This run uses the ASAP7 PDK with modified .lib files. The gates' delay, capacitance and power values were changed, so the results differ from those of the original ASAP7. The other PDK files (.lef, .gds, wire RC) are unchanged.

File: config.mk
export PLATFORM = asap7
export DESIGN_NAME = mdu_flat
export DESIGN_NICKNAME = d
export VERILOG_FILES = /design/src/rtl/mdu_pkg.sv /design/src/rtl/mdu_if.sv /design/src/rtl/mdu_div.sv /design/src/rtl/mdu.sv /design/src/flat_wrapper.sv
export SDC_FILE = /design/constraint.sdc
export NUM_CORES = 2
export LEC_CHECK = 0
export ABC_AREA = 0
export BC_NLDM_LIB_FILES = /design/modified/asap7sc7p5t_AO_RVT_FF_nldm_211120.lib /design/modified/asap7sc7p5t_INVBUF_RVT_FF_nldm_220122.lib /design/modified/asap7sc7p5t_OA_RVT_FF_nldm_211120.lib /design/modified/asap7sc7p5t_SIMPLE_RVT_FF_nldm_211120.lib /design/modified/asap7sc7p5t_SEQ_RVT_FF_nldm_220123.lib
export CAP_MARGIN = 20
export CORE_MARGIN = 0.75
export CORE_UTILIZATION = 35
export CORNER = BC
export CTS_CLUSTER_DIAMETER = 25
export DETAILED_ROUTE_END_ITERATION = 6
export DONT_BUFFER_PORTS = 1
export PLACE_DENSITY = 0.58
export SLEW_MARGIN = 20
export SYNTH_ARGS = -nofsm -noshare
export SYNTH_HDL_FRONTEND = slang
export SYNTH_SLANG_ARGS = --single-unit
File: constraint.sdc
# times in ps, capacitances in fF
create_clock -name clk -period 1423 [get_ports clk]
set_input_delay 71.15 -clock clk [delete_from_list [all_inputs] [get_ports clk]]
set_output_delay 71.15 -clock clk [all_outputs]
set_load 2 [all_outputs]
File: src/rtl/mdu_pkg.sv
// rtl/mdu_pkg.sv - shared FSM encodings and divide length for the MDU
package mdu_pkg;

    typedef enum logic [1:0] {
        ST_IDLE = 2'd0,
        ST_MUL  = 2'd1,
        ST_DIV  = 2'd2,
        ST_DONE = 2'd3
    } state_e;

    localparam int DIV_CYCLES = 32;
    localparam int CNT_W      = $clog2(DIV_CYCLES);

endpackage

File: src/rtl/mdu_if.sv
// rtl/mdu_if.sv - decode-stage request and HI/LO result bundle for the MDU
interface mdu_if;

    logic        mult;
    logic        div;
    logic        mdsign;
    logic [1:0]  mt_wen;
    logic [31:0] src_a;
    logic [31:0] src_b;
    logic        cancel;
    logic        stall;
    logic        done;
    logic [31:0] hi;
    logic [31:0] lo;

    modport master (
        output mult, div, mdsign, mt_wen, src_a, src_b, cancel,
        input  stall, done, hi, lo
    );

    modport slave (
        input  mult, div, mdsign, mt_wen, src_a, src_b, cancel,
        output stall, done, hi, lo
    );

endinterface

File: src/rtl/mdu_div.sv
// rtl/mdu_div.sv - iterative restoring divider, one quotient bit per cycle
module mdu_div
    import mdu_pkg::*;
(
    input  logic        clk,
    input  logic        resetn,
    input  logic        start_i,
    input  logic        cancel_i,
    input  logic        signed_i,
    input  logic [31:0] a_i,
    input  logic [31:0] b_i,
    output logic        done_o,
    output logic [31:0] quo_o,
    output logic [31:0] rem_o
);

    logic             run_q, run_d;
    logic [CNT_W-1:0] cnt_q, cnt_d;
    logic [31:0]      rem_q, rem_d;
    logic [31:0]      quo_q, quo_d;
    logic [31:0]      den_q, den_d;
    logic             qneg_q, qneg_d;
    logic             rneg_q, rneg_d;

    logic        a_neg, b_neg;
    logic [31:0] a_mag, b_mag;
    logic [32:0] shifted, diff;
    logic [31:0] rem_step, quo_step;
    logic        last;

    // One restoring step plus the final sign fix; the last step's result is
    // presented combinationally so the top can commit it on the same edge.
    always_comb begin
        a_neg   = signed_i & a_i[31];
        b_neg   = signed_i & b_i[31];
        a_mag   = a_neg ? (~a_i + 32'd1) : a_i;
        b_mag   = b_neg ? (~b_i + 32'd1) : b_i;
        shifted = {rem_q, quo_q[31]};
        diff    = shifted - {1'b0, den_q};
        if (diff[32]) begin
            rem_step = shifted[31:0];
            quo_step = {quo_q[30:0], 1'b0};
        end else begin
            rem_step = diff[31:0];
            quo_step = {quo_q[30:0], 1'b1};
        end
        last   = run_q & (cnt_q == CNT_W'(DIV_CYCLES - 1));
        done_o = last;
        quo_o  = qneg_q ? (~quo_step + 32'd1) : quo_step;
        rem_o  = rneg_q ? (~rem_step + 32'd1) : rem_step;

        run_d  = run_q;
        cnt_d  = cnt_q;
        rem_d  = rem_q;
        quo_d  = quo_q;
        den_d  = den_q;
        qneg_d = qneg_q;
        rneg_d = rneg_q;
        if (cancel_i) begin
            run_d = 1'b0;
        end else if (start_i) begin
            run_d  = 1'b1;
            cnt_d  = '0;
            rem_d  = '0;
            quo_d  = a_mag;
            den_d  = b_mag;
            qneg_d = a_neg ^ b_neg;
            rneg_d = a_neg;
        end else if (run_q) begin
            rem_d = rem_step;
            quo_d = quo_step;
            cnt_d = cnt_q + 1'b1;
            if (last) begin
                run_d = 1'b0;
            end
        end
    end

    // Divider state registers.
    always_ff @(posedge clk) begin
        if (!resetn) begin
            run_q  <= 1'b0;
            cnt_q  <= '0;
            rem_q  <= '0;
            quo_q  <= '0;
            den_q  <= '0;
            qneg_q <= 1'b0;
            rneg_q <= 1'b0;
        end else begin
            run_q  <= run_d;
            cnt_q  <= cnt_d;
            rem_q  <= rem_d;
            quo_q  <= quo_d;
            den_q  <= den_d;
            qneg_q <= qneg_d;
            rneg_q <= rneg_d;
        end
    end

endmodule

File: src/rtl/mdu.sv
// rtl/mdu.sv - multiply/divide unit with HI/LO registers and issue stall
module mdu
    import mdu_pkg::*;
(
    input  logic  clk,
    input  logic  resetn,
    mdu_if.slave  bus
);

    state_e      state_q, state_d;
    logic [31:0] hi_q, hi_d;
    logic [31:0] lo_q, lo_d;
    logic [31:0] a_q, a_d;
    logic [31:0] b_q, b_d;
    logic        sign_q, sign_d;

    logic               req, accept, div_start, div_done;
    logic [31:0]        div_quo, div_rem;
    logic signed [63:0] mul_a, mul_b, product;

    assign req       = bus.mult | bus.div;
    assign accept    = (state_q == ST_IDLE) & req & ~bus.cancel;
    assign div_start = accept & bus.div;

    assign bus.stall = resetn & (accept | (state_q == ST_MUL) | (state_q == ST_DIV));
    assign bus.done  = resetn & (state_q == ST_DONE);
    assign bus.hi    = hi_q;
    assign bus.lo    = lo_q;

    mdu_div u_div (
        .clk      (clk),
        .resetn   (resetn),
        .start_i  (div_start),
        .cancel_i (bus.cancel),
        .signed_i (bus.mdsign),
        .a_i      (bus.src_a),
        .b_i      (bus.src_b),
        .done_o   (div_done),
        .quo_o    (div_quo),
        .rem_o    (div_rem)
    );

    // Next state, operand latch and HI/LO update; cancel beats every write.
    always_comb begin
        state_d = state_q;
        hi_d    = hi_q;
        lo_d    = lo_q;
        a_d     = a_q;
        b_d     = b_q;
        sign_d  = sign_q;
        mul_a   = {{32{sign_q & a_q[31]}}, a_q};
        mul_b   = {{32{sign_q & b_q[31]}}, b_q};
        product = mul_a * mul_b;
        case (state_q)
            ST_IDLE: begin
                if (!bus.cancel) begin
                    if (req) begin
                        a_d     = bus.src_a;
                        b_d     = bus.src_b;
                        sign_d  = bus.mdsign;
                        state_d = bus.div ? ST_DIV : ST_MUL;
                    end else begin
                        if (bus.mt_wen[1]) hi_d = bus.src_a;
                        if (bus.mt_wen[0]) lo_d = bus.src_a;
                    end
                end
            end
            ST_MUL: begin
                if (bus.cancel) begin
                    state_d = ST_IDLE;
                end else begin
                    hi_d    = product[63:32];
                    lo_d    = product[31:0];
                    state_d = ST_DONE;
                end
            end
            ST_DIV: begin
                if (bus.cancel) begin
                    state_d = ST_IDLE;
                end else if (div_done) begin
                    hi_d    = div_rem;
                    lo_d    = div_quo;
                    state_d = ST_DONE;
                end
            end
            ST_DONE: state_d = ST_IDLE;
            default: state_d = ST_IDLE;
        endcase
    end

    // State, operand and HI/LO registers.
    always_ff @(posedge clk) begin
        if (!resetn) begin
            state_q <= ST_IDLE;
            hi_q    <= '0;
            lo_q    <= '0;
            a_q     <= '0;
            b_q     <= '0;
            sign_q  <= 1'b0;
        end else begin
            state_q <= state_d;
            hi_q    <= hi_d;
            lo_q    <= lo_d;
            a_q     <= a_d;
            b_q     <= b_d;
            sign_q  <= sign_d;
        end
    end

endmodule
File: src/flat_wrapper.sv
// flat-port wrapper written by rule: the top's interface ports become plain ports
module mdu_flat import mdu_pkg::*;
  (clk, resetn, bus_mult, bus_div, bus_mdsign, bus_mt_wen, bus_src_a, bus_src_b, bus_cancel, bus_stall, bus_done, bus_hi, bus_lo);
  mdu_if bus_i ();
  input  logic clk;
  input  logic resetn;
  input wire logic [$bits(bus_i.mult)-1:0] bus_mult;
  input wire logic [$bits(bus_i.div)-1:0] bus_div;
  input wire logic [$bits(bus_i.mdsign)-1:0] bus_mdsign;
  input wire logic [$bits(bus_i.mt_wen)-1:0] bus_mt_wen;
  input wire logic [$bits(bus_i.src_a)-1:0] bus_src_a;
  input wire logic [$bits(bus_i.src_b)-1:0] bus_src_b;
  input wire logic [$bits(bus_i.cancel)-1:0] bus_cancel;
  output wire logic [$bits(bus_i.stall)-1:0] bus_stall;
  output wire logic [$bits(bus_i.done)-1:0] bus_done;
  output wire logic [$bits(bus_i.hi)-1:0] bus_hi;
  output wire logic [$bits(bus_i.lo)-1:0] bus_lo;
  assign bus_i.mult = bus_mult;
  assign bus_i.div = bus_div;
  assign bus_i.mdsign = bus_mdsign;
  assign bus_i.mt_wen = bus_mt_wen;
  assign bus_i.src_a = bus_src_a;
  assign bus_i.src_b = bus_src_b;
  assign bus_i.cancel = bus_cancel;
  assign bus_stall = bus_i.stall;
  assign bus_done = bus_i.done;
  assign bus_hi = bus_i.hi;
  assign bus_lo = bus_i.lo;
  mdu u_core (.clk(clk), .resetn(resetn), .bus(bus_i));
endmodule
File: asap7_excerpts/config.mk
# From asap7/config.mk (excerpt)
# The design's config.mk overrides what is set with ?=.
export DONT_USE_CELLS          = *x1p*_ASAP7* *xp*_ASAP7*
export DONT_USE_CELLS          += SDF* ICG*
export IO_PLACER_H             ?= M4
export IO_PLACER_V             ?= M5
export MIN_ROUTING_LAYER       ?= M2
export MIN_CLK_ROUTING_LAYER   ?= M4
export MAX_ROUTING_LAYER       ?= M7
File: asap7_excerpts/tech.lef
# From asap7/lef/asap7_tech_1x_201209.lef (excerpt)
LAYER M2
  TYPE ROUTING ;
  DIRECTION HORIZONTAL ;
  WIDTH 0.018 ;
  PITCH 0.045 0.036 ;
END M2
LAYER M3
  TYPE ROUTING ;
  DIRECTION VERTICAL ;
  PITCH 0.036 ;
  WIDTH 0.018 ;
END M3
LAYER M4
  TYPE ROUTING ;
  DIRECTION HORIZONTAL ;
  PITCH 0.048 ;
  WIDTH 0.024 ;
END M4
LAYER M5
  TYPE ROUTING ;
  DIRECTION VERTICAL ;
  PITCH 0.048 ;
  WIDTH 0.024 ;
END M5
LAYER M6
  TYPE ROUTING ;
  DIRECTION HORIZONTAL ;
  PITCH 0.064 ;
  WIDTH 0.032 ;
END M6
LAYER M7
  TYPE ROUTING ;
  DIRECTION VERTICAL ;
  PITCH 0.064 ;
  WIDTH 0.032 ;
  TYPE ROUTING ;
  DIRECTION VERTICAL ;
END M7
# From asap7/lef/asap7sc7p5t_28_R_1x_220121a.lef (excerpt)
SITE asap7sc7p5t
  CLASS CORE ;
  SIZE 0.054 BY 0.270 ;
END asap7sc7p5t
File: asap7_excerpts/setRC.tcl
# From asap7/setRC.tcl (excerpt)
# Resistance in kohm and capacitance in fF, per um of wire. Final timing uses extracted values instead.
set_layer_rc -layer M2 -resistance 4.62311E-02 -capacitance 1.84542E-01
set_layer_rc -layer M3 -resistance 3.63251E-02 -capacitance 1.53955E-01
set_layer_rc -layer M4 -resistance 2.03083E-02 -capacitance 1.89434E-01
set_layer_rc -layer M5 -resistance 1.93005E-02 -capacitance 1.71593E-01
set_layer_rc -layer M6 -resistance 1.18619E-02 -capacitance 1.76146E-01
set_layer_rc -layer M7 -resistance 1.25311E-02 -capacitance 1.47030E-01
set_wire_rc -signal -resistance 3.23151E-02 -capacitance 1.73323E-01
set_wire_rc -clock -resistance 5.13971E-02 -capacitance 1.44549E-01
File: asap7_excerpts/modified/cells.lib
/* Modified .lib (not the original ASAP7 values) */
/* An excerpt, not the whole library; the values are the modified ones that the flow read. It holds,
   for a selection of cell families, the type with the most total area after synthesis. It also
   covers part of the worst setup path after synthesis. Delay tables are given for some arcs of that
   path, cut to the rows and columns near its slews and loads. Of an arc's conditions, only those
   that set its delay on the path are kept. Further tables are examples, with their first few index
   points only. Units and nominal conditions, the same in each file, are given once. Other cells,
   attributes and tables are omitted. */
/* /design/modified/asap7sc7p5t_AO_RVT_FF_nldm_211120.lib (modified) */
library (asap7sc7p5t_AO_RVT_FF_nldm_211120) {
  delay_model : table_lookup;
  capacitive_load_unit (1,ff);
  leakage_power_unit : "1pW";
  time_unit : "1ps";
  voltage_unit : "1V";
  nom_voltage : 0.77;
  lu_table_template (delay_template_7x7_x1) {
    variable_1 : input_net_transition;
    variable_2 : total_output_net_capacitance;
  }
  cell (AO21x1_ASAP7_75t_R) {
    area : 0.08748;
    leakage_power () {
      value : 82.0151;
    }
    pin (Y) {
      direction : output;
      function : "(A1 * A2) + (B)";
    }
    pin (A1) {
      direction : input;
      capacitance : 0.570407;
      rise_capacitance : 0.570407;
      fall_capacitance : 0.562669;
    }
    pin (A2) {
      direction : input;
      capacitance : 0.583439;
      rise_capacitance : 0.583439;
      fall_capacitance : 0.583281;
    }
    pin (B) {
      direction : input;
      capacitance : 0.583706;
      rise_capacitance : 0.576673;
      fall_capacitance : 0.583706;
    }
  }
  cell (AO221x1_ASAP7_75t_R) {
    area : 0.1458;
    pin (Y) {
      direction : output;
      function : "(A1 * A2) + (B1 * B2) + (C)";
      timing () {
        related_pin : "B1";
        timing_sense : positive_unate;
        timing_type : combinational;
        when : "(A1 * !A2 * B2 * !C)";
        cell_rise (delay_template_7x7_x1) {
          index_1 ("5, 10");
          index_2 ("0.72, 1.44");
          values ( \
            "19.6497, 22.6719", \
            "21.2179, 24.2303" \
          );
        }
      }
    }
    pin (A1) {
      direction : input;
      capacitance : 0.482446;
      rise_capacitance : 0.47553;
      fall_capacitance : 0.482446;
    }
    pin (A2) {
      direction : input;
      capacitance : 0.450995;
      rise_capacitance : 0.448379;
      fall_capacitance : 0.450995;
    }
    pin (B1) {
      direction : input;
      capacitance : 0.5248;
      rise_capacitance : 0.524787;
      fall_capacitance : 0.5248;
    }
    pin (B2) {
      direction : input;
      capacitance : 0.494579;
      rise_capacitance : 0.494579;
      fall_capacitance : 0.48991;
    }
    pin (C) {
      direction : input;
      capacitance : 0.491659;
      rise_capacitance : 0.484553;
      fall_capacitance : 0.491659;
    }
  }
}
/* /design/modified/asap7sc7p5t_INVBUF_RVT_FF_nldm_220122.lib (modified) */
library (asap7sc7p5t_INVBUF_RVT_FF_nldm_211120) {
  lu_table_template (delay_template_7x7_x1) {
    variable_1 : input_net_transition;
    variable_2 : total_output_net_capacitance;
  }
  power_lut_template (power_template_7x7_x1) {
    variable_1 : input_transition_time;
    variable_2 : total_output_net_capacitance;
  }
  cell (BUFx2_ASAP7_75t_R) {
    area : 0.0729;
    leakage_power () {
      value : 72.1922;
    }
    pin (Y) {
      direction : output;
      function : "A";
      timing () {
        related_pin : "A";
        timing_sense : positive_unate;
        timing_type : combinational;
        cell_rise (delay_template_7x7_x1) {
          index_1 ("10, 20, 40");
          index_2 ("2.88, 5.76, 11.52");
          values ( \
            "18.1833, 22.6562, 31.1131", \
            "21.1462, 25.6078, 34.0635", \
            "25.2706, 29.7469, 38.2832" \
          );
        }
      }
    }
    pin (A) {
      direction : input;
      capacitance : 0.484715;
      rise_capacitance : 0.484715;
      fall_capacitance : 0.484433;
    }
  }
  cell (INVx1_ASAP7_75t_R) {
    area : 0.04374;
    leakage_power () {
      value : 27.3976;
    }
    pin (Y) {
      direction : output;
      function : "!A";
      timing () {
        related_pin : "A";
        timing_sense : negative_unate;
        timing_type : combinational;
        cell_rise (delay_template_7x7_x1) {
          index_1 ("10, 20, 40");
          index_2 ("1.44, 2.88, 5.76");
          values ( \
            "14.7376, 21.1482, 33.9155", \
            "19.4117, 27.0048, 39.7789", \
            "25.8488, 36.0204, 51.4224" \
          );
        }
      }
      internal_power () {
        related_pin : "A";
        rise_power (power_template_7x7_x1) {
          index_1 ("5, 10");
          index_2 ("0.72, 1.44, 2.88");
          values ( \
            "0.234171, 0.241175, 0.246921", \
            "0.225467, 0.229682, 0.233947" \
          );
        }
      }
    }
    pin (A) {
      direction : input;
      capacitance : 0.779436;
      rise_capacitance : 0.779393;
      fall_capacitance : 0.779436;
    }
  }
}
/* /design/modified/asap7sc7p5t_OA_RVT_FF_nldm_211120.lib (modified) */
library (asap7sc7p5t_OA_RVT_FF_nldm_211120) {
  lu_table_template (delay_template_7x7_x1) {
    variable_1 : input_net_transition;
    variable_2 : total_output_net_capacitance;
  }
  cell (OA211x2_ASAP7_75t_R) {
    area : 0.11664;
    leakage_power () {
      value : 113.166;
    }
    pin (Y) {
      direction : output;
      function : "(A1 * B * C) + (A2 * B * C)";
      timing () {
        related_pin : "B";
        timing_sense : positive_unate;
        timing_type : combinational;
        when : "(A1 * !A2 * C)";
        cell_rise (delay_template_7x7_x1) {
          index_1 ("5, 10, 20");
          index_2 ("1.44, 2.88");
          values ( \
            "21.784, 24.9163", \
            "22.8951, 26.0265", \
            "25.2224, 28.3543" \
          );
        }
      }
    }
    pin (A1) {
      direction : input;
      capacitance : 0.503284;
      rise_capacitance : 0.499074;
      fall_capacitance : 0.503284;
    }
    pin (A2) {
      direction : input;
      capacitance : 0.53049;
      rise_capacitance : 0.530162;
      fall_capacitance : 0.53049;
    }
    pin (B) {
      direction : input;
      capacitance : 0.406426;
      rise_capacitance : 0.406426;
      fall_capacitance : 0.400171;
    }
    pin (C) {
      direction : input;
      capacitance : 0.415953;
      rise_capacitance : 0.415953;
      fall_capacitance : 0.408402;
    }
  }
}
/* /design/modified/asap7sc7p5t_SIMPLE_RVT_FF_nldm_211120.lib (modified) */
library (asap7sc7p5t_SIMPLE_RVT_FF_nldm_250407) {
  lu_table_template (delay_template_7x7) {
    variable_1 : input_net_transition;
    variable_2 : total_output_net_capacitance;
  }
  power_lut_template (power_template_7x7) {
    variable_1 : input_transition_time;
    variable_2 : total_output_net_capacitance;
  }
  cell (AND2x2_ASAP7_75t_R) {
    area : 0.08748;
    cell_leakage_power : 69.456;
    leakage_power () {
      value : 69.456;
    }
    pin (Y) {
      direction : output;
      function : "(A * B)";
    }
    pin (A) {
      direction : input;
      capacitance : 0.52594;
      rise_capacitance : 0.52594;
      fall_capacitance : 0.515439;
    }
    pin (B) {
      direction : input;
      capacitance : 0.53662;
      rise_capacitance : 0.535809;
      fall_capacitance : 0.53662;
    }
  }
  cell (AND3x1_ASAP7_75t_R) {
    area : 0.08748;
    pin (Y) {
      direction : output;
      function : "(A * B * C)";
      timing () {
        related_pin : "B";
        timing_sense : positive_unate;
        timing_type : combinational;
        cell_fall (delay_template_7x7) {
          index_1 ("5, 10, 20");
          index_2 ("0.72, 1.44");
          values ( \
            "13.3398, 15.7055", \
            "15.3685, 17.7397", \
            "18.6518, 21.0821" \
          );
        }
      }
    }
    pin (A) {
      direction : input;
      capacitance : 0.607589;
      rise_capacitance : 0.606752;
      fall_capacitance : 0.607589;
    }
    pin (B) {
      direction : input;
      capacitance : 0.569576;
      rise_capacitance : 0.569576;
      fall_capacitance : 0.559187;
    }
    pin (C) {
      direction : input;
      capacitance : 0.600238;
      rise_capacitance : 0.600238;
      fall_capacitance : 0.589135;
    }
  }
  cell (FAx1_ASAP7_75t_R) {
    area : 0.20412;
    cell_leakage_power : 90.1666;
    leakage_power () {
      value : 90.1666;
    }
    pin (CON) {
      direction : output;
      function : "(!A * !B) + (!A * !CI) + (!B * !CI)";
      timing () {
        related_pin : "A";
        timing_sense : negative_unate;
        timing_type : combinational;
        when : "(B * !CI)";
        cell_rise (delay_template_7x7) {
          index_1 ("20, 40, 80, 160");
          index_2 ("1.44, 2.88");
          values ( \
            "21.2368, 28.6042", \
            "25.4734, 33.2921", \
            "31.6333, 40.8202", \
            "40.6272, 51.8359" \
          );
        }
      }
      internal_power () {
        related_pin : "CI";
        rise_power (power_template_7x7) {
          index_1 ("5, 10");
          index_2 ("0.72, 1.44, 2.88");
          values ( \
            "0.479227, 0.482527, 0.484958", \
            "0.472174, 0.47735, 0.48182" \
          );
        }
      }
    }
    pin (SN) {
      direction : output;
      function : "(A * B * !CI) + (A * !B * CI) + (!A * B * CI) + (!A * !B * !CI)";
    }
    pin (A) {
      direction : input;
      capacitance : 1.71636;
      rise_capacitance : 1.71636;
      fall_capacitance : 1.71478;
    }
    pin (B) {
      direction : input;
      capacitance : 1.88326;
      rise_capacitance : 1.88052;
      fall_capacitance : 1.88326;
    }
    pin (CI) {
      direction : input;
      capacitance : 1.38708;
      rise_capacitance : 1.38519;
      fall_capacitance : 1.38708;
    }
  }
  cell (NAND2x1_ASAP7_75t_R) {
    area : 0.08748;
    cell_leakage_power : 43.8137;
    leakage_power () {
      value : 43.8137;
    }
    pin (Y) {
      direction : output;
      function : "(!A) + (!B)";
      timing () {
        related_pin : "A";
        timing_sense : negative_unate;
        timing_type : combinational;
        cell_fall (delay_template_7x7) {
          index_1 ("20, 40, 80");
          index_2 ("1.44, 2.88");
          values ( \
            "10.603, 14.3709", \
            "12.6443, 17.1854", \
            "14.7256, 20.741" \
          );
        }
      }
    }
    pin (A) {
      direction : input;
      capacitance : 1.12214;
      rise_capacitance : 1.12214;
      fall_capacitance : 1.08712;
    }
    pin (B) {
      direction : input;
      capacitance : 1.12377;
      rise_capacitance : 1.1221;
      fall_capacitance : 1.12377;
    }
  }
  cell (NOR2x1_ASAP7_75t_R) {
    area : 0.08748;
    cell_leakage_power : 33.9459;
    leakage_power () {
      value : 33.9459;
    }
    pin (Y) {
      direction : output;
      function : "(!A * !B)";
      timing () {
        related_pin : "B";
        timing_sense : negative_unate;
        timing_type : combinational;
        cell_fall (delay_template_7x7) {
          index_1 ("20, 40, 80");
          index_2 ("1.44, 2.88, 5.76");
          values ( \
            "18.7395, 25.6009, 36.9185", \
            "23.8077, 32.8121, 46.8287", \
            "30.5711, 42.4081, 60.9777" \
          );
        }
      }
      internal_power () {
        related_pin : "B";
        rise_power (power_template_7x7) {
          index_1 ("5, 10, 20");
          index_2 ("0.72, 1.44, 2.88");
          values ( \
            "0.751782, 0.769156, 0.783129", \
            "0.732466, 0.746874, 0.765861", \
            "0.729053, 0.736363, 0.748472" \
          );
        }
      }
    }
    pin (A) {
      direction : input;
      capacitance : 1.04586;
      rise_capacitance : 1.01064;
      fall_capacitance : 1.04586;
    }
    pin (B) {
      direction : input;
      capacitance : 1.06002;
      rise_capacitance : 1.06002;
      fall_capacitance : 1.05814;
    }
  }
  cell (OR2x2_ASAP7_75t_R) {
    area : 0.08748;
    cell_leakage_power : 61.9434;
    leakage_power () {
      value : 61.9434;
    }
    pin (Y) {
      direction : output;
      function : "(A) + (B)";
    }
    pin (A) {
      direction : input;
      capacitance : 0.671719;
      rise_capacitance : 0.656968;
      fall_capacitance : 0.671719;
    }
    pin (B) {
      direction : input;
      capacitance : 0.669289;
      rise_capacitance : 0.669289;
      fall_capacitance : 0.668621;
    }
  }
  cell (OR3x1_ASAP7_75t_R) {
    area : 0.08748;
    pin (Y) {
      direction : output;
      function : "(A) + (B) + (C)";
      timing () {
        related_pin : "C";
        timing_sense : positive_unate;
        timing_type : combinational;
        cell_fall (delay_template_7x7) {
          index_1 ("20, 40");
          index_2 ("0.72, 1.44");
          values ( \
            "36.8531, 41.0677", \
            "41.0624, 45.4161" \
          );
        }
      }
    }
    pin (A) {
      direction : input;
      capacitance : 0.764823;
      rise_capacitance : 0.764823;
      fall_capacitance : 0.763386;
    }
    pin (B) {
      direction : input;
      capacitance : 0.717429;
      rise_capacitance : 0.703708;
      fall_capacitance : 0.717429;
    }
    pin (C) {
      direction : input;
      capacitance : 0.756134;
      rise_capacitance : 0.740801;
      fall_capacitance : 0.756134;
    }
  }
  cell (XNOR2x2_ASAP7_75t_R) {
    area : 0.16038;
    cell_leakage_power : 87.9881;
    leakage_power () {
      value : 87.9881;
    }
    pin (Y) {
      direction : output;
      function : "(A * B) + (!A * !B)";
      timing () {
        related_pin : "A";
        timing_sense : negative_unate;
        timing_type : combinational;
        when : "!B";
        cell_fall (delay_template_7x7) {
          index_1 ("20, 40, 80, 160");
          index_2 ("1.44, 2.88, 5.76");
          values ( \
            "35.0094, 38.1905, 43.4567", \
            "39.0285, 42.2101, 47.4665", \
            "44.5474, 47.7223, 52.9944", \
            "51.8646, 55.0515, 60.3218" \
          );
        }
      }
    }
    pin (A) {
      direction : input;
      capacitance : 1.34198;
      rise_capacitance : 1.33403;
      fall_capacitance : 1.34198;
    }
    pin (B) {
      direction : input;
      capacitance : 1.25778;
      rise_capacitance : 1.25778;
      fall_capacitance : 1.13859;
    }
  }
}
/* /design/modified/asap7sc7p5t_SEQ_RVT_FF_nldm_220123.lib (modified) */
library (asap7sc7p5t_SEQ_RVT_FF_nldm_220123) {
  lu_table_template (delay_template_7x7) {
    variable_1 : input_net_transition;
    variable_2 : total_output_net_capacitance;
  }
  cell (DFFHQNx1_ASAP7_75t_R) {
    area : 0.2916;
    leakage_power () {
      value : 126.586;
    }
    pin (QN) {
      direction : output;
      function : "IQN";
      timing () {
        related_pin : "CLK";
        timing_sense : non_unate;
        timing_type : rising_edge;
        cell_rise (delay_template_7x7) {
          index_1 ("5, 10");
          index_2 ("0.72, 1.44");
          values ( \
            "62.4466, 68.6095", \
            "65.3564, 71.4457" \
          );
        }
      }
    }
    pin (CLK) {
      direction : input;
      capacitance : 0.448929;
      rise_capacitance : 0.445006;
      fall_capacitance : 0.448929;
    }
    pin (D) {
      direction : input;
      capacitance : 0.534361;
      rise_capacitance : 0.534361;
      fall_capacitance : 0.53256;
    }
    ff (IQN,IQNN) {
      clocked_on : "CLK";
      next_state : "!D";
    }
  }
}
Results with the modified .lib:
# After elaboration in Yosys (flattened, before gate mapping)
# Cells that the tools add are included.
# totals
register_bits	235
input_bits	72
elab_cells	99
# op_classes
addsub	6
multipliers	1
n_eq_ne	13
n_mux	36
bitwise	20
reduce_logical	10
# ops
cell	count
two-way mux 32 bit	21
case mux 32 bit (3 select lines)	2
adder 32 x 1 -> 32 bit, second input constant	4
inverter 32 bit	4
multiplier 33 x 33 -> 64 bit	1
subtractor 33 x 32 -> 33 bit	1
AND reduction 7 bit	2
two-way mux 2 bit	6
inequality test 2 bit, second input constant	6
AND 1 bit	10
two-way mux 5 bit	2
case mux 2 bit (4 select lines)	1
AND reduction 3 bit	2
adder 5 x 1 -> 5 bit, second input constant	1
equality test 5 bit, second input constant	1
equality test 2 bit, second input constant	2
two-way mux 1 bit	4
inequality test 2 x 1 -> 1 bit, second input constant	2
AND reduction 2 bit	2
inequality test 3 x 2 -> 1 bit, second input constant	1
OR 1 bit	3
nonzero test 3 bit	1
equality test 2 x 1 -> 1 bit, second input constant	1
zero test 2 bit	1
4 further kinds	5

# Longest topological paths before layout
# depth
depth_word	8
depth_mapped	35
ltp_nobuf	31

# Hierarchy
# From an unflattened synthesis, not the netlist that was laid out.
# hier_totals
hier_cells	7365
area_unflattened_um2	798.488
# by_module_without_submodules
module	n_inst	cells_per_inst	area_per_inst_um2	seq_area_each_um2
mdu	1	5993	633.239	38.200
mdu_div	1	1372	165.250	30.326

# Worst setup path after synthesis
# No wires, ideal clock.
# synth_timing
path_type	register to register
from	register u_core.sign_q
to	register u_core.hi_q[31] (netlist: u_core.bus.hi[31])
setup_ps	28.3
arrival_ps	1092.8
setup_slack_ps	301.9
path_stages_with_launch	29
n_path_buf	3
period_less_slack_ps	1121.1
cell_sequence	DFFHQNx1 -> BUFx2 -> OR2x2 -> BUFx2 -> BUFx2 -> NOR2x1 -> FAx1 -> XNOR2x2 -> XOR2x2 -> NOR2x1 -> AOI21x1 -> XNOR2x2 -> INVx1 -> FAx1 -> INVx1 -> FAx1 -> INVx1 -> FAx1 -> INVx1 -> FAx1 -> XOR2x2 -> NAND2x1 -> OR3x1 -> OR3x1 -> OR4x1 -> AND3x1 -> XNOR2x2 -> AO221x1 -> OA211x2
# synth_between
elab_chain_len	4
elab_cells_between_ends	5
# synth_rtl
element	line_no	rtl
start: declaration	mdu.sv:15	logic sign_q, sign_d;
start signal: assignment	mdu.sv:106	sign_q <= sign_d;
AND 1 bit (on tied branches)	mdu.sv:51, mdu.sv:52	
multiplier 33 x 33 -> 64 bit (*)	mdu.sv:53	product = mul_a * mul_b;
two-way mux 32 bit (*)	mdu.sv:69	if (bus.cancel) begin
case mux 32 bit (3 select lines) (*)	mdu.sv:54	case (state_q)
end signal: assignment	mdu.sv:102	hi_q <= hi_d;
end: declaration	mdu.sv:11	logic [31:0] hi_q, hi_d;
# Every way passes the cells marked *; elsewhere a longest branch is shown, timed or not. The select of a mux whose other input is x is not followed.
# A chain may end at the register's enable or synchronous reset.

# Worst setup path in the final report
# layout_timing
from	register u_core.a_q[31]
to	register u_core.hi_q[31] (netlist: u_core.bus.hi[31])
# layout_between
elab_chain_len	4
# layout_rtl
element	line_no	rtl
start: declaration	mdu.sv:13	logic [31:0] a_q, a_d;
start signal: assignment	mdu.sv:97	a_q <= '0;
start signal: assignment	mdu.sv:104	a_q <= a_d;
AND 1 bit	mdu.sv:51	mul_a = {{32{sign_q & a_q[31]}}, a_q};
multiplier 33 x 33 -> 64 bit (*)	mdu.sv:53	
two-way mux 32 bit (*)	mdu.sv:69	
case mux 32 bit (3 select lines) (*)	mdu.sv:54	
# Marks and branches as above.

# Use of the excerpt's cells after synthesis
# synth_cells_by_type
cell	count	total_area_um2
FAx1	1020	208.202
NOR2x1	1071	93.691
INVx1	1960	85.730
DFFHQNx1	235	68.526
XNOR2x2	366	58.699
BUFx2	464	33.826
OA211x2	194	22.628
NAND2x1	245	21.433
AND2x2	213	18.633
OR2x2	203	17.758
AO21x1	182	15.921
OR3x1	133	11.635
AO221x1	72	10.498
AND3x1	96	8.398
other types (25)	821	110.210
all cells	7275	785.789

# Cell delays on the worst setup path before layout
# No wires, ideal clock.
# synth_launch
path_type	register to register
launch_clk_at_ps	0.0
# synth_arcs
cell	arc	edges	in_slew_ps	load_fF	cell_delay_ps	t_out_ps
DFFHQNx1	CLK to QN	rise to rise	0.0	0.48	57.5	57.5
BUFx2	A to Y	rise to rise	20.4	4.58	23.9	81.4
OR2x2	A to Y	rise to rise	18.3	3.93	36.5	117.9
BUFx2	A to Y	rise to rise	24.9	7.42	29.1	147.0
BUFx2	A to Y	rise to rise	27.4	8.64	31.4	178.4
NOR2x1	B to Y	rise to fall	31.3	3.61	32.9	211.3
FAx1	A to CON	fall to rise	42.4	2.67	32.6	243.9
XNOR2x2	A to Y	rise to fall	48.1	5.04	47.3	291.2
XOR2x2	B to Y	fall to rise	22.4	5.02	43.2	334.3
NOR2x1	A to Y	rise to fall	24.2	1.59	23.4	357.7
AOI21x1	A2 to Y	fall to rise	26.1	1.26	15.2	373.0
XNOR2x2	B to Y	rise to fall	19.4	2.66	36.9	409.8
[... 6 more ...]	--	--	--	--	--	--
FAx1	B to SN	rise to fall	29.0	0.78	32.9	722.0
INVx1	A to Y	fall to rise	21.8	1.72	21.5	743.5
FAx1	A to SN	rise to rise	26.5	4.09	69.4	812.8
XOR2x2	B to Y	rise to rise	81.4	4.27	54.8	867.6
NAND2x1	A to Y	rise to fall	22.7	2.64	14.1	881.7
OR3x1	B to Y	fall to fall	21.7	1.54	42.3	924.0
OR3x1	C to Y	fall to fall	21.2	1.32	40.6	964.6
OR4x1	D to Y	fall to fall	19.3	0.56	44.6	1009.2
AND3x1	B to Y	fall to fall	15.0	1.14	18.4	1027.6
XNOR2x2	B to Y	fall to rise	10.0	0.52	25.2	1052.8
AO221x1	B1 to Y	rise to rise	7.8	0.41	19.2	1072.0
OA211x2	B to Y	rise to rise	9.3	0.53	20.8	1092.8
# synth_capture
arrival_ps	1092.8
t_required_ps	1394.7
setup_slack_ps	301.9

Results with the modified .lib:
==> impl_summary.log <==
[metrics] Detailed Route WL: 20.2 mm
[metrics] Worst Tran Pin Value: 249 ps
[metrics] placeable core region: 2240 sq um
[metrics] clock period minus final worst setup slack: 1219 ps
[metrics] worst setup path category: reg2reg
[metrics] final worst clock skew: 7.62 ps
[metrics] setup repair after global routing missed its margin: false
[metrics] number of global-route vias before repair: 51,700
[metrics] buffer count from post-CTS setup fixing: 0
[metrics] Wirelength per Cell: 2.74 microns
[metrics] routed wire length on M3: 9.99 mm
[metrics] total design power: 0.00271 W
[metrics] Synth Cell Area: 786 sq um
[metrics] die area: 2390 sq um
[metrics] GP Congestion: 0.605
[metrics] most frequent cells after synthesis: 1,960 x INVx1_ASAP7_75t_R, 1,071 x NOR2x1_ASAP7_75t_R, 1,020 x FAx1_ASAP7_75t_R
[metrics] H-Tree Depth: 1
[metrics] number of antenna repair diodes: 0
[metrics] CTS Buf Count: 16
[metrics] cell depth of the worst hold path: 1
[metrics] DRC violation count after routing: 0
[metrics] origin of the worst min-delay path: bus_src_b[7]
[metrics] clock tree from TritonCTS: done
[metrics] root buffer selected by CTS: BUFx16f_ASAP7_75t_R
[metrics] final-report setup violation count: 0
[metrics] number of antenna-violating nets in the routed design: 0
[metrics] Routed M2 length: 7.34 mm
[metrics] leakage dissipation: 409 nW
[metrics] first-pass GRT wire length: 30.5 mm
[metrics] total negative slack: 0 ps
[metrics] maximum number of pins on one net before global-route repair: 238
[metrics] mean post-synth cell area: 0.108 sq um
[metrics] WP data arrival: 1270 ps
[metrics] global-route congestion overflow total: 0
[metrics] Detail Route M4 WL: 2.63 mm
[metrics] number of cell instances on the worst register-to-register path: 27
[metrics] # Max-Cap Violations: 0
[metrics] critical path capture point type: register
[metrics] share of Yosys cell area claimed by the top area cell type: 0.265
[metrics] clock buffer depth: 3
[metrics] average vias per placed instance: 7.45
[metrics] Initial DRC Count: 1,423
[metrics] post-synthesis sequential area ratio: 0.0872
[metrics] relative slew slack: 0.223
[metrics] Total GRT Usage: 0.102
[metrics] share of synthesized registers carrying an async set or reset: 0
[metrics] area growth from synthesis to final layout: -0.0482%
[metrics] Warnings, synthesis: 1
[metrics] maximum operating frequency: 820 MHz
[metrics] Port Buffer Count: 0
[metrics] clock-pin slew on the worst setup and hold paths: 21 ps
[metrics] predominant post-synthesis flop cell: DFFHQNx1_ASAP7_75t_R
[metrics] most frequent cell after synthesis: INVx1_ASAP7_75t_R
[metrics] boundary pin count: 138
[metrics] layout cell share with drive strength beyond 1: 0.254
[metrics] clock latency reported for the late side of the worst-skew pair: 67 ps
[metrics] number of nets produced by synthesis: 8,367
[metrics] final hold violation count: 0
[metrics] Die H: 48.9 microns
[metrics] Critical path origin: u_core.a_q[31]
[metrics] count of final max-slew check failures: 0
[metrics] number of synthesized register bits: 235
[metrics] path type of the worst min-delay path: in2reg
[metrics] startpoint of the lowest-slack register-to-register path: u_core.a_q[31]
[metrics] largest area contributor in the netlist: FAx1_ASAP7_75t_R
[metrics] total of fill cells in the finished design: 10,700
[metrics] first drt pass iteration count: 4
[metrics] Die Span X: 48.9 microns
[metrics] Clock Sinks: 235
[metrics] via total after detailed routing: 55,000
[metrics] CP Max Fanout: 34
[metrics] outcome: finished clean
[metrics] leading post-synthesis cells by cell area: FAx1_ASAP7_75t_R 26%, NOR2x1_ASAP7_75t_R 12%, INVx1_ASAP7_75t_R 11%, DFFHQNx1_ASAP7_75t_R 8.7%, XNOR2x2_ASAP7_75t_R 7.5%
[metrics] Final HPWL DP: 16.1 mm
[metrics] count of different cell masters after synthesis: 39
[metrics] P per Cell Area: 3450 nW/um^2
[metrics] Worst Path Required: 1474 ps
[metrics] starting utilization of the core area: 0.351
[metrics] nature of the critical path startpoint: register
[metrics] share of the clock period used by the worst path: 0.857
[metrics] Post-layout nets: 8,023
[metrics] cell count after synthesis: 7,275
[metrics] Max IR drop VDD: 2080 uV
[metrics] number of placement rows: 175
## timing repair
action                                 4_1_cts  5_1_grt
endpoints found under the hold margin        1        0
gates resized for setup                      0        0
hold buffers                                 1        0
## power breakdown
group          switching [W]  leakage, nW  total (W)  internal [W]
Combinational        0.00105          368    0.00195      0.000906
Sequential         0.0000453         34.4   0.000456      0.000411
Clock               0.000104         6.83   0.000302      0.000198
Total                0.00120          409    0.00271       0.00151
## placed cells by master, fill, tap and decap left out, types with 96 or more instances in the layout
cell	netlist	routed
FAx1_ASAP7_75t_R	1020	1020
AO21x1_ASAP7_75t_R	182	182
MAJx2_ASAP7_75t_R	139	139
OA21x2_ASAP7_75t_R	165	165
AND2x2_ASAP7_75t_R	213	213
OR3x1_ASAP7_75t_R	133	131
AND3x1_ASAP7_75t_R	96	96
OA211x2_ASAP7_75t_R	194	194
XOR2x2_ASAP7_75t_R	246	246
NAND2x1_ASAP7_75t_R	245	244
XNOR2x2_ASAP7_75t_R	366	366
NOR2x1_ASAP7_75t_R	1071	1070
DFFHQNx1_ASAP7_75t_R	235	171
OR2x2_ASAP7_75t_R	203	203
INVx1_ASAP7_75t_R	1960	1958
## cell type report
cell class | count | area [sq um] | share of cell area
inverters | 1960 | 85.8 | 0.109
repair buffers | 106 | 11.5 | 0.0146
flip-flops and latches | 235 | 69.5 | 0.0884
clock inverters | 9 | 1.11 | 0.00141
clock buffers | 19 | 7.28 | 0.00926
well taps | 438 | 12.8 | 0.0163
multi-input cells | 4612 | 598 | 0.761
## through the flow
| step | hold slack (ps) | cells | utilization | worst slack (ps) | area (sq um) |
|---|---|---|---|---|---|
| floorplan | 70.4 | 7275 | - | 302 | 786 |
| global placement | 72.0 | 7342 | 0.346 | 205 | 775 |
| detailed placement | 71.6 | 7342 | 0.346 | 207 | 775 |
| CTS | 5.03 | 7371 | 0.350 | 212 | 783 |
| global route | 4.26 | 7379 | 0.351 | 165 | 785 |
| finish | 7.80 | 7379 | 0.351 | 204 | 785 |
## layer usage
metal,GRT usage,share of wire
M2,0.245,0.36
M3,0.210,0.49
M4,0.0313,0.13
M5,0.00847,0.014
M6,0,0.000099
M7,0,0
## flip-flops by register name (all words and copies together), names as in the netlist
name                 flops
u_core.b_q              32
u_core.u_div.cnt_q       5
u_core.state_q           2
u_core.sign_q            1
u_core.u_div.rneg_q      1
u_core.bus.hi           32
u_core.u_div.quo_q      32
u_core.u_div.qneg_q      1
u_core.u_div.run_q       1
u_core.u_div.den_q      32
u_core.bus.lo           32
u_core.u_div.rem_q      32
u_core.a_q              32
## final timing paths
kind / end / slack (ps)
max: u_core.bus.hi[31] / 204
min: u_core.b_q[7] / 8
max reg2reg: u_core.bus.hi[31] / 204
min reg2reg: u_core.u_div.cnt_q[4] / 80
## cell families after synthesis
group	synth area share
DFF	0.0872
adders and majority gates	0.288
xor gates and xnor gates	0.125
AOI/OAI and AO/OA	0.117
and+or+nand+nor	0.230
buffers and inverters	0.153
## critical path, stage by stage (launching register included)
cell and delay (ps):
DFFHQNx2_ASAP7_75t_R 74, BUFx3_ASAP7_75t_R 35, OR2x2_ASAP7_75t_R 94, NOR2x1_ASAP7_75t_R 61, FAx1_ASAP7_75t_R 44, XNOR2x2_ASAP7_75t_R 49, XOR2x2_ASAP7_75t_R 45, NOR2x1_ASAP7_75t_R 25
AOI21x1_ASAP7_75t_R 16, XNOR2x2_ASAP7_75t_R 38, INVx1_ASAP7_75t_R 66, BUFx3_ASAP7_75t_R 45, FAx1_ASAP7_75t_R 51, INVx1_ASAP7_75t_R 26, FAx1_ASAP7_75t_R 36, INVx1_ASAP7_75t_R 24
FAx1_ASAP7_75t_R 35, INVx1_ASAP7_75t_R 22, FAx1_ASAP7_75t_R 80, XOR2x2_ASAP7_75t_R 58, NAND2x1_ASAP7_75t_R 20, OR3x1_ASAP7_75t_R 46, OR3x1_ASAP7_75t_R 45, OR4x1_ASAP7_75t_R 47
AND3x1_ASAP7_75t_R 19, XNOR2x2_ASAP7_75t_R 26, AO221x1_ASAP7_75t_R 20, OA211x2_ASAP7_75t_R 22
(Power assumes the default switching activity.)
